File: src/rtl/psum_drain_unit.sv
// psum_drain_unit: round-robin collector for NUM_CH signed psum channels.
// Converts each sum to OUT_W bits (sat / sat+ReLU / wrap), queues it in a
// first-word-fall-through FIFO with its channel tag, counts overflows.
// Ports:
//   clk, rst           clock, async active-high reset
//   psum_i             packed psums, channel i at [i*PSUM_W +: PSUM_W]
//   psum_valid_i/_o    per-channel valid / one-hot ready
//   mode_i             00 sat, 01 sat+ReLU, 10 wrap, 11 as 00
//   out_data_o         FIFO head data
//   out_ch_o           head source channel
//   out_ovf_o          head was out of OUT_W range
//   out_valid_o        FIFO non-empty
//   out_ready_i        downstream pops head
//   level_o            FIFO occupancy
//   ovf_count_o        saturating overflow event count
//   ovf_clr_i          synchronous clear of the count
module psum_drain_unit #(
  parameter int NUM_CH     = 3,
  parameter int PSUM_W     = 10,
  parameter int OUT_W      = 8,
  parameter int FIFO_DEPTH = 4,
  parameter int CNT_W      = 16
) (
  input  logic                          clk,
  input  logic                          rst,
  input  logic [NUM_CH*PSUM_W-1:0]      psum_i,
  input  logic [NUM_CH-1:0]             psum_valid_i,
  output logic [NUM_CH-1:0]             psum_ready_o,
  input  logic [1:0]                    mode_i,
  output logic [OUT_W-1:0]              out_data_o,
  output logic [$clog2(NUM_CH)-1:0]     out_ch_o,
  output logic                          out_ovf_o,
  output logic                          out_valid_o,
  input  logic                          out_ready_i,
  output logic [$clog2(FIFO_DEPTH):0]   level_o,
  output logic [CNT_W-1:0]              ovf_count_o,
  input  logic                          ovf_clr_i
);

  localparam int CH_W  = $clog2(NUM_CH);
  localparam int PTR_W = $clog2(FIFO_DEPTH);
  localparam int LVL_W = PTR_W + 1;
  localparam int HB    = PSUM_W - OUT_W + 1;

  localparam logic [CH_W:0]      NCH  = (CH_W+1)'(NUM_CH);
  localparam logic [CH_W-1:0]    LAST = CH_W'(NUM_CH - 1);
  localparam logic [LVL_W-1:0]   FULL = LVL_W'(FIFO_DEPTH);

  logic [CH_W-1:0]  rr_q, rr_d;
  logic [PTR_W-1:0] wp_q, rp_q;
  logic [LVL_W-1:0] lvl_q, lvl_d;
  logic [CNT_W-1:0] cnt_q, cnt_d;

  logic [OUT_W-1:0] mem_data [FIFO_DEPTH];
  logic [CH_W-1:0]  mem_ch   [FIFO_DEPTH];
  logic             mem_ovf  [FIFO_DEPTH];

  logic              full, empty, push, pop;
  logic [NUM_CH-1:0] grant;
  logic [CH_W-1:0]   gidx;
  logic [CH_W:0]     cand;
  logic [CH_W-1:0]   cidx;
  logic [PSUM_W-1:0] sel;
  logic [HB-1:0]     top;
  logic              ovf;
  logic [OUT_W-1:0]  sat, cval;

  assign full  = (lvl_q == FULL);
  assign empty = (lvl_q == '0);
  assign pop   = !empty && out_ready_i;

  // Search from rr_q upward, wrapping; readiness ignores same-cycle pops.
  always_comb begin
    grant = '0;
    gidx  = '0;
    push  = 1'b0;
    cand  = '0;
    cidx  = '0;
    for (int i = 0; i < NUM_CH; i++) begin
      cand = {1'b0, rr_q} + (CH_W+1)'(i);
      if (cand >= NCH) cand = cand - NCH;
      cidx = cand[CH_W-1:0];
      if (!push && psum_valid_i[cidx]) begin
        push = 1'b1;
        gidx = cidx;
      end
    end
    if (full || rst) push = 1'b0;
    if (push) grant[gidx] = 1'b1;
  end

  assign psum_ready_o = grant;

  always_comb begin
    sel = '0;
    for (int i = 0; i < NUM_CH; i++) begin
      if (gidx == CH_W'(i)) sel = psum_i[i*PSUM_W +: PSUM_W];
    end
  end

  // In range iff all bits above the OUT_W sign bit match it.
  assign top = sel[PSUM_W-1:OUT_W-1];
  assign ovf = !((&top) || !(|top));

  always_comb begin
    sat = sel[OUT_W-1:0];
    if (ovf) begin
      sat = sel[PSUM_W-1] ? {1'b1, {(OUT_W-1){1'b0}}}
                          : {1'b0, {(OUT_W-1){1'b1}}};
    end
    case (mode_i)
      2'b10:   cval = sel[OUT_W-1:0];
      2'b01:   cval = sel[PSUM_W-1] ? '0 : sat;
      default: cval = sat;
    endcase
  end

  always_comb begin
    lvl_d = lvl_q;
    case ({push, pop})
      2'b10:   lvl_d = lvl_q + 1'b1;
      2'b01:   lvl_d = lvl_q - 1'b1;
      default: lvl_d = lvl_q;
    endcase
  end

  always_comb begin
    rr_d = rr_q;
    if (push) rr_d = (gidx == LAST) ? '0 : gidx + 1'b1;
  end

  always_comb begin
    cnt_d = cnt_q;
    if (ovf_clr_i) begin
      cnt_d = (push && ovf) ? CNT_W'(1) : '0;
    end else if (push && ovf && !(&cnt_q)) begin
      cnt_d = cnt_q + 1'b1;
    end
  end

  always_ff @(posedge clk or posedge rst) begin
    if (rst) begin
      rr_q  <= '0;
      wp_q  <= '0;
      rp_q  <= '0;
      lvl_q <= '0;
      cnt_q <= '0;
    end else begin
      rr_q  <= rr_d;
      lvl_q <= lvl_d;
      cnt_q <= cnt_d;
      if (push) wp_q <= wp_q + 1'b1;
      if (pop)  rp_q <= rp_q + 1'b1;
    end
  end

  always_ff @(posedge clk) begin
    if (push) begin
      mem_data[wp_q] <= cval;
      mem_ch[wp_q]   <= gidx;
      mem_ovf[wp_q]  <= ovf;
    end
  end

  // Head fields are forced to zero when empty so reset shows all zeros.
  assign out_valid_o = !empty;
  assign out_data_o  = empty ? '0 : mem_data[rp_q];
  assign out_ch_o    = empty ? '0 : mem_ch[rp_q];
  assign out_ovf_o   = empty ? 1'b0 : mem_ovf[rp_q];
  assign level_o     = lvl_q;
  assign ovf_count_o = cnt_q;

endmodule

File: config.mk
export PLATFORM = asap7
export DESIGN_NAME = psum_drain_unit
export DESIGN_NICKNAME = d
export VERILOG_FILES = /design/src/rtl/psum_drain_unit.sv
export SDC_FILE = /design/constraint.sdc
export NUM_CORES = 1
export LEC_CHECK = 0
export BUFFER_PORTS_ARGS = -buffer_cell BUFx2_ASAP7_75t_R
export CORE_MARGIN = 1
export CORE_UTILIZATION = 55
export CORNER = WC
export CTS_BUF_LIST = BUFx4_ASAP7_75t_R BUFx8_ASAP7_75t_R
export CTS_CLUSTER_DIAMETER = 8
export CTS_CLUSTER_SIZE = 24
export DETAILED_ROUTE_END_ITERATION = 7
export PLACE_DENSITY_LB_ADDON = 0.12
export SYNTH_ARGS = -nofsm -noshare
export SYNTH_HDL_FRONTEND = slang
export SYNTH_SLANG_ARGS = --single-unit
export TNS_END_PERCENT = 1
File: constraint.sdc
# times in ps, capacitances in fF
create_clock -name clk -period 1270 [get_ports clk]
set_input_delay 381 -clock clk [delete_from_list [all_inputs] [get_ports clk]]
set_output_delay 381 -clock clk [all_outputs]
set_load 1 [all_outputs]
Word level (Yosys, flattened, before mapping) --
Memory sizes are Yosys's and may differ from the RTL's. Index checks and enable logic that the tools add are counted.
Word-level totals: flip-flop bits (word level) 25, bits in writable memories 44, bits of input ports 39, output and inout bits 34, logic and storage cells 91, memories 3
Memories:
- mem_data | depth 4, bits a word 8, read ports 1, clocked after Yosys merged registers in 0, wr ports 1, RTL line 54 | logic [OUT_W-1:0] mem_data [FIFO_DEPTH];
- mem_ch | depth 4, bits a word 2, read ports 1, clocked after Yosys merged registers in 0, wr ports 1, RTL line 55 | logic [CH_W-1:0] mem_ch [FIFO_DEPTH];
- mem_ovf | depth 4, bits a word 1, read ports 1, clocked after Yosys merged registers in 0, wr ports 1, RTL line 56 | logic mem_ovf [FIFO_DEPTH];
Operators by class: $add $sub $neg 11, $lt $le $gt $ge 8, eq/ne operators 7, multiplexer cells 36, reduce and logical (&&, ||, !) cells 21
Operators with widths (number):
- $mux W16 | 2
- $mux W8 | 4
- $mux W10 | 3
- $add A16 B1 Y16 const B | 1
- $mux W2 | 8
- $pmux W8 S2 | 1
- $reduce_and A16 Y1 | 1
- $lt A2 B3 Y1 const B | 4
- $mux W1 | 12
- $add A2 B1 Y2 const B | 3
- $bmux W1 S2 | 3
- $eq A2 B1 Y1 const B | 3
- $eq A2 B2 Y1 const B | 3
- $ge A3 B2 Y1 const B | 2
- $logic_and A1 B1 Y1 | 6
- $logic_not A1 Y1 | 6
- $pmux W3 S2 | 1
- $sub A2 B2 Y2 const B | 3
- $reduce_bool A2 Y1 | 2
- $add A2 B1 Y3 const B | 1
- $add A2 B2 Y3 const B | 1
- $add A3 B1 Y3 const B | 1
- $eq A3 B3 Y1 const B | 1
- $logic_not A3 Y1 | 1
- 9 further kinds | 10

Depth between registers and ports, before layout --
Gate-level depths: netlist (run 1).
depth after elaboration 23, mapped depth 11, depth with buffers taken out 7

Least setup slack after synthesis (run 1) --
OpenSTA, ideal clock, no wires.
kind in2out, start point input psum_valid_i[2], end point output psum_ready_o[0], arrival time 597.0 ps, data required time 889.0 ps, setup slack 292.0 ps, stages on the path 6, buffers on the path 2, path through BUFx3 > NOR2x1 > AOI21x1 > OA21x2 > BUFx2 > AND2x2
On the way: word-level cells in the longest chain between the ends 14, elaborated cells on any way between the ends 23, those cells by class 2 x order compare; 16 x mux; 5 x reduce/logical
RTL lines:
- start, declared | RTL line 27 | input logic [NUM_CH-1:0] psum_valid_i,
- $bmux W1 S2 | RTL line 83 | if (!push && psum_valid_i[cidx]) begin
- $mux W1 (not written as such) | RTL line 83
- $mux W1 | RTL line 83
- $logic_not A1 Y1 | RTL line 83
- $logic_and A1 B1 Y1 | RTL line 83
- $mux W1 | RTL line 83
- $logic_not A1 Y1 | RTL line 83
- $logic_and A1 B1 Y1 | RTL line 83
- $mux W2 | RTL line 83
- $lt A2 B3 Y1 (not written as such) / $ge A2 B1 Y1 (equally long branches) | RTL line 89 | if (push) grant[gidx] = 1'b1;
- $logic_and A1 B1 Y1 (not written as such) | RTL line 89
- $mux W1 (not written as such) | RTL line 89
- $demux W1 S2 | RTL line 89
- $mux W3 (*) | RTL line 89
- end, declared | RTL line 28 | output logic [NUM_CH-1:0] psum_ready_o,
Mark *: on every way between the ends. The rest lies on a longest branch, timed or not. The select of a mux whose other input is x is not followed.

Final worst setup path (run 1) --
Same ends and word-level chain as after synthesis.

==> flow_summary.ini, run 1 <==
[outcome]
status = complete, no violations

[pwr]
power_mw = 0.2541
sequentialPowerShare_pct = 37.3
power.density_nw_per_um2 = 3588
ir_worst_vdd_mv = 2.129
clkPwrFrac_pct = 13.3
p_sw_share_pct = 38.53
comb_power_share_pct = 49.3
p_leak_nw = 728.1
p_int_mw = 0.1555
p_switching_mw = 0.09792

[worst_setup_path]
path_cells = BUFx2 -> NOR2x1 -> AOI21x1 -> OA21x2 -> AND2x2 -> BUFx2
startpoint = psum_valid_i[2]
critPathMostFrequentCell = BUFx2
slowest_delay_ps = 73
timing.rr.start = rr_q[1]$_DFFE_PP0P_
critPathLaunchType = primary input
end_kind = primary output
cp_slowest_cell = OA21x2
cp_max_fo = 12
arrival_ps = 657
cp.required_ps = 889
path_class = primary input to primary output

[synthesis]
yosys_warnings = 1
synthArstFlopShare_pct = 36.23
yosysSeqAreaShare_pct = 34.89
ys.flop_type = DFFHQNx1
ys_seq_elements = 69
synth.avg_cell_area_um2 = 0.1299
synth_cells = 492
syn_area_um2 = 63.93
synth.distinct_cells = 37

[drt]
top_layer = M5
num_vias = 4638
wl_m4_um = 131
drt_iter0_drc = 119
via_per_inst = 7.180
wl_per_cell_um = 1.937
dr_wl_m3_um = 602
wl_m2_um = 470
routed_wirelength_um = 1251
dr.pass1.iters = 3
drc = 0
drtAntennaViolNets = 0

[sta]
hold_viol = 0
fin_ws_ps = 232.0
fmax_mhz = 963.4
finalCritPeriodShare_pct = 81.73
tightest_slew_ps = 264.5
period_minus_slack_ps = 1038
max_slew_margin_pct = 17.34
finalSetupViolCount = 0
finClkSkew_ps = 5.975
rsz0062_at_grt = false
final_max_slew_viol_count = 0
hold_ws_ps = 77.07
setup-tns-final_ps = 0

[die]
die_x_um = 12.78
io_pins = 73
rows = 39
start_util_pct = 56.50
core_um2 = 113.2
die_area_um2 = 163.4
die_h_um = 12.78

[global_routing]
grt_pass1_wl_um = 2046
track_usage_pct = 9.545
overflow = 0
grt_max_degree = 47
grt_pass1_vias = 4327

[cts]
cts_sinks = 69
tritoncts = done
root_buffer = BUFx4
cts_setup_buffers = 0
clk_transition_reported_paths_ps = 41
insertion_delay_ps = 93
cts_made_buffers = 9
cts_resized = 0
clockBufferDepth = 2
postCtsHoldBufs = 0
cts_max_level = 3

[finish]
layout_common_cells = INVx1 (79), BUFx2 (73), DFFHQNx1 (44), OA211x2 (37), NAND2x1 (36)
nFillCells = 655
syn2layout_area_growth_pct = 10.79
antenna_cells = 0
layout-drive-gt1-share_pct = 35.21
nets = 602
instances_no_fill = 646
layout_commonest_cell = INVx1

[hold_path]
min_path_type = flip-flop to flip-flop
min_from = mem_data[1][3]$_DFFE_PP_

[placement]
dpl.hpwl_um = 941
pre_cts_ws_ps = 238.2
dp.cells = 630
gp_congestion = 0.5269
place.port_buffers = 72

[run]
maxCapViolCount = 0
## worst max-delay path: cells and delay by family
family	cells	cell delay, ps
AND/OR/NAND/NOR	2	80
AO/OA/AOI/OAI	2	118
buffers and inverters	2	74
## stage by stage
stage          utilization, %  instance area [µm²]
2_1_floorplan               -                64.98
3_3_place_gp            60.97                68.99
3_5_place_dp            60.97                68.99
4_1_cts                 62.60                70.83
5_1_grt                 62.60                70.83
6_report                62.60                70.83
## per-layer routing
layer / track usage, % / vias to the layer above
M1: - / 1825
M2: 22.30 / 2487
M3: 18.63 / 274
M4: 2.890 / 52
M5: 3.010 / 0
M6: 0 / 0
M7: 0 / -
## final timing paths
kind | to | depth (start not counted) | slack (ps)
max | psum_ready_o[0] | 6 | 232
min | mem_data[1][3]$_DFFE_PP_ | 1 | 77
max reg2reg | ovf_count_o[2]$_DFFE_PP0P_ | 7 | 562
min reg2reg | mem_data[1][3]$_DFFE_PP_ | 1 | 77
max in group asynchronous | level_o[1]$_DFFE_PP0P_ | 3 | 869
min in group asynchronous | rr_q[0]$_DFFE_PP0P_ | 3 | 349
## logic make-up after synthesis
kind of cell / Yosys count / share of synthesized area, %
simple gates: 146 / 21.55
compound gates: 153 / 30.83
other cells: 1 / 0.06842
flops: 69 / 34.89
xor+xnor: 6 / 1.505
buf+inv: 117 / 11.15
## layout make-up
type	count	area, µm²	area share, %
clock buffer	9	0.9185	1.297
clock inverter	7	0.9185	1.297
inverter	79	3.455	4.879
multi-input combinational	305	34.45	48.64
sequential	69	22.31	31.49
tap	78	2.274	3.211
tie	25	1.094	1.544
timing repair buffer	74	5.409	7.637
## state kept, by name, summed over array words and instances, names as in the netlist
register,count
ovf_count_o,16
level_o,3
wp_q,2
rp_q,2
mem_data,32
mem_ovf,4
rr_q,2
mem_ch,8
## cells in the mapped netlist (all sizes together), types with 2 or more instances
cell	number	area share (%)
AOI211	3	0.82
OR2	11	1.5
OR5	9	1.6
AO21	20	2.7
DFFHQN	44	20
AND2	20	2.7
OAI21	8	1.5
AO22	3	0.62
AND4	3	0.48
DFFASRHQN	25	15
OA211	37	6.8
INV	79	5.4
AND3	20	2.8
OA22	2	0.46
AO31	8	2.9
AO221	7	1.6
OA21	17	2.7
NOR2	19	3.0
NOR3	4	1.0
BUF	38	5.7
OAI22	2	0.46
XNOR2	6	1.5
OR3	14	1.9
AOI21	15	2.7
OR4	9	1.4
OA31	4	1.4
AOI22	25	5.7
NAND2	36	4.9
## power by group through the flow
| stage | Combinational [mW] | Clock [mW] | Sequential [mW] |
|---|---|---|---|
| after floorplan | 0.112 | 0 | 0.0935 |
| after global placement | 0.125 | 0 | 0.0966 |
| after detailed placement | 0.126 | 0 | 0.0969 |
| after CTS | 0.126 | 0.0341 | 0.0950 |
| after global routing | 0.133 | 0.0356 | 0.0965 |
| final | 0.125 | 0.0339 | 0.0949 |
Note: power is estimated with default switching activity, not from simulation.
==> run 2, diff against run 1 <==
--- a/config.mk
+++ b/config.mk
@@ -5,6 +5,7 @@
 export SDC_FILE = /design/constraint.sdc
 export NUM_CORES = 1
 export LEC_CHECK = 0
+export ABC_AREA = 1
 export BUFFER_PORTS_ARGS = -buffer_cell BUFx2_ASAP7_75t_R
 export CORE_MARGIN = 1
 export CORE_UTILIZATION = 55
==> constraint.sdc (replaced) <==
# times in ps, capacitances in fF
create_clock -name clk -period 990 [get_ports clk]
set_input_delay 297 -clock clk [delete_from_list [all_inputs] [get_ports clk]]
set_output_delay 297 -clock clk [all_outputs]
set_load 1 [all_outputs]
==> run 2 against run 1 <==
  * Synthesized cell count grew 2.0%
  * Flip-flop and latch count unchanged
  * Via count shrank 0.26%
  * Wire length is 1.3% lower
  * First-iteration DRC count decreased by 29%
==> flow_summary.ini, run 2 <==
[die]
rows = 39
core_um2 = 113.2
io_pins = 73
die_h_um = 12.82
die_area_um2 = 164.4
start_util_pct = 56.94
die_x_um = 12.82

[finish]
final_util_pct = 64.49
nFillCells = 645
layout_commonest_cell = BUFx2
regMostFlops = mem_data
layout-drive-gt1-share_pct = 34.05
antenna_cells = 0
final-seq-area_um2 = 22.31
syn2layout_area_growth_pct = 13.26
multi_input_area_um2 = 37.11
nets = 636
layout_common_cells = BUFx2 (80), AO21x1 (71), AOI21x1 (67), NAND2x1 (47), DFFHQNx1 (44)
largest_reg_flops = 32

[drt]
wl_m4_um = 121
drc = 0
dr.pass1.iters = 3
drtAntennaViolNets = 0
via_per_inst = 6.803
num_vias = 4626
routed_wirelength_um = 1235
dr_wl_m3_um = 597
wl_per_cell_um = 1.816
drt_iter0_drc = 84
wl_m2_um = 466

[cts]
tritoncts = done
insertion_delay_ps = 92
cts_resized = 0
root_buffer = BUFx4
clockBufferDepth = 2
cts_setup_buffers = 0
cts_sinks = 69
cts_max_level = 3
postCtsHoldBufs = 0
cts_made_buffers = 9
clk_transition_reported_paths_ps = 35

[synthesis]
synth_top_area_share_pct = 19.91
synthArstFlopShare_pct = 36.23
ys.flop_type = DFFHQNx1
ys_seq_elements = 69
synth_cells = 502
syn_area_um2 = 64.43
synth.avg_cell_area_um2 = 0.1283
yosys_warnings = 1
post-synth-top-count-cell = AO21x1
netlist_top_cells_area = DFFHQNx1 (20%), DFFASRHQNx1 (15%), AOI21x1 (12%)
yosysSeqAreaShare_pct = 34.62
synth_top_area_cell = DFFHQNx1
synth_commonest_cells = AO21x1 (71), AOI21x1 (67), NAND2x1 (47), DFFHQNx1 (44), AND2x2 (43)
synth.distinct_cells = 36

[pwr]
ir_worst_vdd_mv = 2.903
power_mw = 0.3964
power.density_nw_per_um2 = 5432
p_leak_nw = 792.4

[sta]
period_minus_slack_ps = 904.1
finalCritPeriodShare_pct = 91.32
fmax_mhz = 1106
finalSetupViolCount = 0
hold_viol = 0
max_slew_margin_pct = 19.43
rsz0062_at_grt = false
tightest_slew_ps = 257.8
setup-tns-final_ps = 0
final_max_slew_viol_count = 0
fin_ws_ps = 85.91
finClkSkew_ps = 7.192
hold_ws_ps = 95.50

[global_routing]
track_usage_pct = 9.360
grt_pass1_vias = 4441
overflow = 0
grt_pass1_wl_um = 2000
grt_max_degree = 26

[run]
maxCapViolCount = 0

[placement]
place.port_buffers = 72
pre_cts_ws_ps = 77.24
gp_congestion = 0.5503
dpl.hpwl_um = 926.2

[worst_setup_path]
critPathLaunchType = primary input
arrival_ps = 607
cp.required_ps = 693
path_class = primary input to primary output
cp_max_fo = 5
end_kind = primary output

[hold_path]
min_path_type = flip-flop to flip-flop

[outcome]
status = complete, no violations
==> run 2: changes by cell type after synthesis, sizes merged, moves of 13 or more <==
| cell | before | now |
|---|---|---|
| OR3 | 14 | 1 |
| NOR2 | 19 | 37 |
| AO21 | 20 | 71 |
| INV | 79 | 53 |
| OA211 | 37 | 0 |
| AOI22 | 25 | 1 |
| AOI21 | 15 | 67 |
| BUF | 38 | 22 |
| NAND2 | 36 | 61 |
| AND2 | 20 | 43 |
==> run 2: worst paths after layout <==
check / from / endpoint / slack (ps) / cells after the start
min in group asynchronous: rst / ovf_count_o[1]$_DFFE_PP0P_ / 269 / 3
max reg2reg: rr_q[1]$_DFFE_PP0P_ / ovf_count_o[4]$_DFFE_PP0P_ / 218 / 15
max: psum_valid_i[0] / psum_ready_o[0] / 86 / 10
min: mem_data[2][2]$_DFFE_PP_ / mem_data[2][2]$_DFFE_PP_ / 96 / 2
min reg2reg: mem_data[2][2]$_DFFE_PP_ / mem_data[2][2]$_DFFE_PP_ / 96 / 2
max in group asynchronous: rst / ovf_count_o[10]$_DFFE_PP0P_ / 676 / 3
==> run 2: cell type report <==
type | count | area share, %
clock buffer | 10 | 1.399
multi-input combinational | 357 | 50.85
inverter | 53 | 3.676
timing repair buffer | 82 | 8.232
sequential | 69 | 30.57
tie | 25 | 1.499
clock inverter | 6 | 0.6593
tap | 78 | 3.117
==> run 2: cell families (layout without fill, tap and decap cells) <==
kind of cell           after synthesis  after routing  share of synthesized area (%)
buffers and inverters               75            151                          7.717
XOR/XNOR                            10             10                          2.489
AO/OA/AOI/OAI                      170            170                          27.31
AND/OR/NAND/NOR                    177            177                          27.79
flip-flops                          69             69                          34.62
other                                1             25                        0.06789
==> run 2: metal layers <==
metal | share of wire (%) | vias to the layer above | GRT usage (%)
M1 | - | 1812 | -
M2 | 38 | 2495 | 21.18
M3 | 48 | 261 | 18.34
M4 | 9.8 | 58 | 2.793
M5 | 4.0 | 0 | 3.562
M6 | 0 | 0 | 0
M7 | 0 | - | 0
==> run 2: stage by stage <==
step | cells | instance area (µm²)
detailed placement | 664 | 71.47
global route | 680 | 72.97
finish | 680 | 72.97
global placement | 664 | 71.47
CTS | 680 | 72.97
floorplan | 526 | 65.48
==> run 2: critical path, cell delays in order <==
cell and delay (ps):
BUFx2 23, INVx1 36, NOR3x1 36, NOR2x1 37, NAND2x2 23, NAND2x1 20, OAI21x1 25, NOR2x2 25
AND3x1 48, BUFx2 35
==> run 2: report_power, final <==
part	switching, mW	total, mW	internal (mW)
Combinational	0.129	0.234	0.105
Sequential	0.0189	0.122	0.103
Clock	0.0238	0.0402	0.0164
Total	0.172	0.396	0.224
==> run 3, diff against run 2 <==
==> constraint.sdc (replaced) <==
# times in ps, capacitances in fF
create_clock -name clk -period 1140 [get_ports clk]
set_input_delay 342 -clock clk [delete_from_list [all_inputs] [get_ports clk]]
set_output_delay 342 -clock clk [all_outputs]
set_load 1 [all_outputs]
==> run 3 against run 2 <==
  * Cell count shrank 0.15%
  * Global-route usage fell by 0.17 points
  * Die area did not move
  * Non-clock buffer count did not move
  * Critical path type unchanged
==> flow_summary.ini, run 3 (synthesized netlist as in run 2, its figures left out) <==
[hold_path]
min_path_type = flip-flop to flip-flop

[cts]
cts_setup_buffers = 0
root_buffer = BUFx4
insertion_delay_ps = 90
clockBufferDepth = 2
cts_sinks = 69
cts_made_buffers = 9
tritoncts = done
postCtsHoldBufs = 0
cts_max_level = 3
cts_resized = 0
clk_transition_reported_paths_ps = 34

[die]
die_h_um = 12.82
io_pins = 73
die_x_um = 12.82
core_um2 = 113.2
die_area_um2 = 164.4
start_util_pct = 56.94
rows = 39

[global_routing]
track_usage_pct = 9.195
grt_pass1_vias = 4418
overflow = 0
grt_max_degree = 26
grt_pass1_wl_um = 1991

[outcome]
status = complete, no violations

[sta]
final_max_slew_viol_count = 0
finalSetupViolCount = 0
hold_viol = 0
finClkSkew_ps = 6.269
max_slew_margin_pct = 17.03
setup-tns-final_ps = 0
tightest_slew_ps = 265.5
fmax_mhz = 965.9
finalCritPeriodShare_pct = 90.82
period_minus_slack_ps = 1035
rsz0062_at_grt = false

[placement]
dpl.hpwl_um = 909.9
gp_congestion = 0.5419
place.port_buffers = 72
dp.cells = 664
place_area_um2 = 71.44

[finish]
instances_no_fill = 679
layout_common_cells = BUFx2 (82), AO21x1 (71), AOI21x1 (67), NAND2x1 (47), DFFHQNx1 (44)
antenna_cells = 0
regMostFlops = mem_data
layout-drive-gt1-share_pct = 33.94
nets = 636
fin_area_um2 = 72.84
largest_reg_flops = 32
layout_commonest_cell = BUFx2
syn2layout_area_growth_pct = 13.06

[drt]
wl_per_cell_um = 1.770
routed_wirelength_um = 1202
dr_wl_m3_um = 586
drc = 0
num_vias = 4502
drtAntennaViolNets = 0
via_per_inst = 6.630
dr.pass1.iters = 3
wl_m4_um = 105
drt_iter0_drc = 68
wl_m2_um = 469

[worst_setup_path]
cp_slowest_cell = AND3x1
path_class = primary input to primary output
arrival_ps = 693
cp.required_ps = 798
critPathLaunchType = primary input
cp_max_fo = 13
critPathMostFrequentCell = BUFx2
path_cells = BUFx2 -> INVx1 -> NOR3x1 -> NOR2x1 -> NAND2x2 -> NAND2x1 -> OAI21x1 -> NOR2x2 -> AND3x1 -> BUFx2
end_kind = primary output
slowest_delay_ps = 59

[pwr]
power.density_nw_per_um2 = 4693
ir_worst_vdd_mv = 3.058
p_leak_nw = 789.7
power_mw = 0.3419

[run]
maxCapViolCount = 0
## run 3: changes by cell type in the layout (fill, tap and decap cells not counted)
cell / previous run / this run
BUFx2: 80 / 82
BUFx3: 2 / 0
BUFx4: 10 / 9
## run 3: worst paths after layout
check / startpoint / end / slack, ps / cells after the start
max reg2reg: rr_q[1]$_DFFE_PP0P_ / ovf_count_o[3]$_DFFE_PP0P_ / 336 / 15
min reg2reg: mem_ovf[0]$_DFFE_PP_ / mem_ovf[0]$_DFFE_PP_ / 95 / 2
min: mem_ovf[0]$_DFFE_PP_ / mem_ovf[0]$_DFFE_PP_ / 95 / 2
max: psum_valid_i[0] / psum_ready_o[0] / 105 / 10
min in group asynchronous: rst / rr_q[0]$_DFFE_PP0P_ / 314 / 3
max in group asynchronous: rst / ovf_count_o[4]$_DFFE_PP0P_ / 779 / 3
## run 3: final cells by class
class,count,area (µm²)
Clock buffer,9,0.9185
Tap cell,78,2.274
Timing Repair Buffer,82,5.978
Clock inverter,6,0.4811
Fill cell,657,40.31
Multi-Input combinational cell,357,37.11
Sequential cell,69,22.31
Inverter,53,2.683
Tie cell,25,1.094
## run 3: through the flow
stage | hold slack, ps | utilization, % | setup slack [ps]
after global placement | 95.33 | 63.14 | 113.8
after global routing | 99.57 | 64.37 | 89.93
final | 95.39 | 64.37 | 104.7
after floorplan | 93.77 | - | 188.5
after CTS | 95.96 | 64.37 | 103.5
after detailed placement | 95.76 | 63.14 | 104.9
## run 3: metal layers
layer  vias up  track usage, %  share of wire [%]
M3         225           18.15                 49
M2        2417           21.46                 39
M1        1811               -                  -
M6           0               0                  0
M5           0           2.583                3.4
M4          49           2.745                8.7
M7           -               0                  0
## run 3: where the power goes
group	total, mW	internal, mW	switching (mW)	leakage [nW]
registers	0.108	0.0893	0.0190	193
logic	0.200	0.0907	0.108	575
clock network	0.0336	0.0130	0.0205	22.3
total	0.342	0.193	0.148	790
## run 3: worst max-delay path, delay by kind of cell
kind | cells | cell delay, ps
compound gates | 1 | 26
buf+inv | 3 | 93
simple gates | 6 | 230
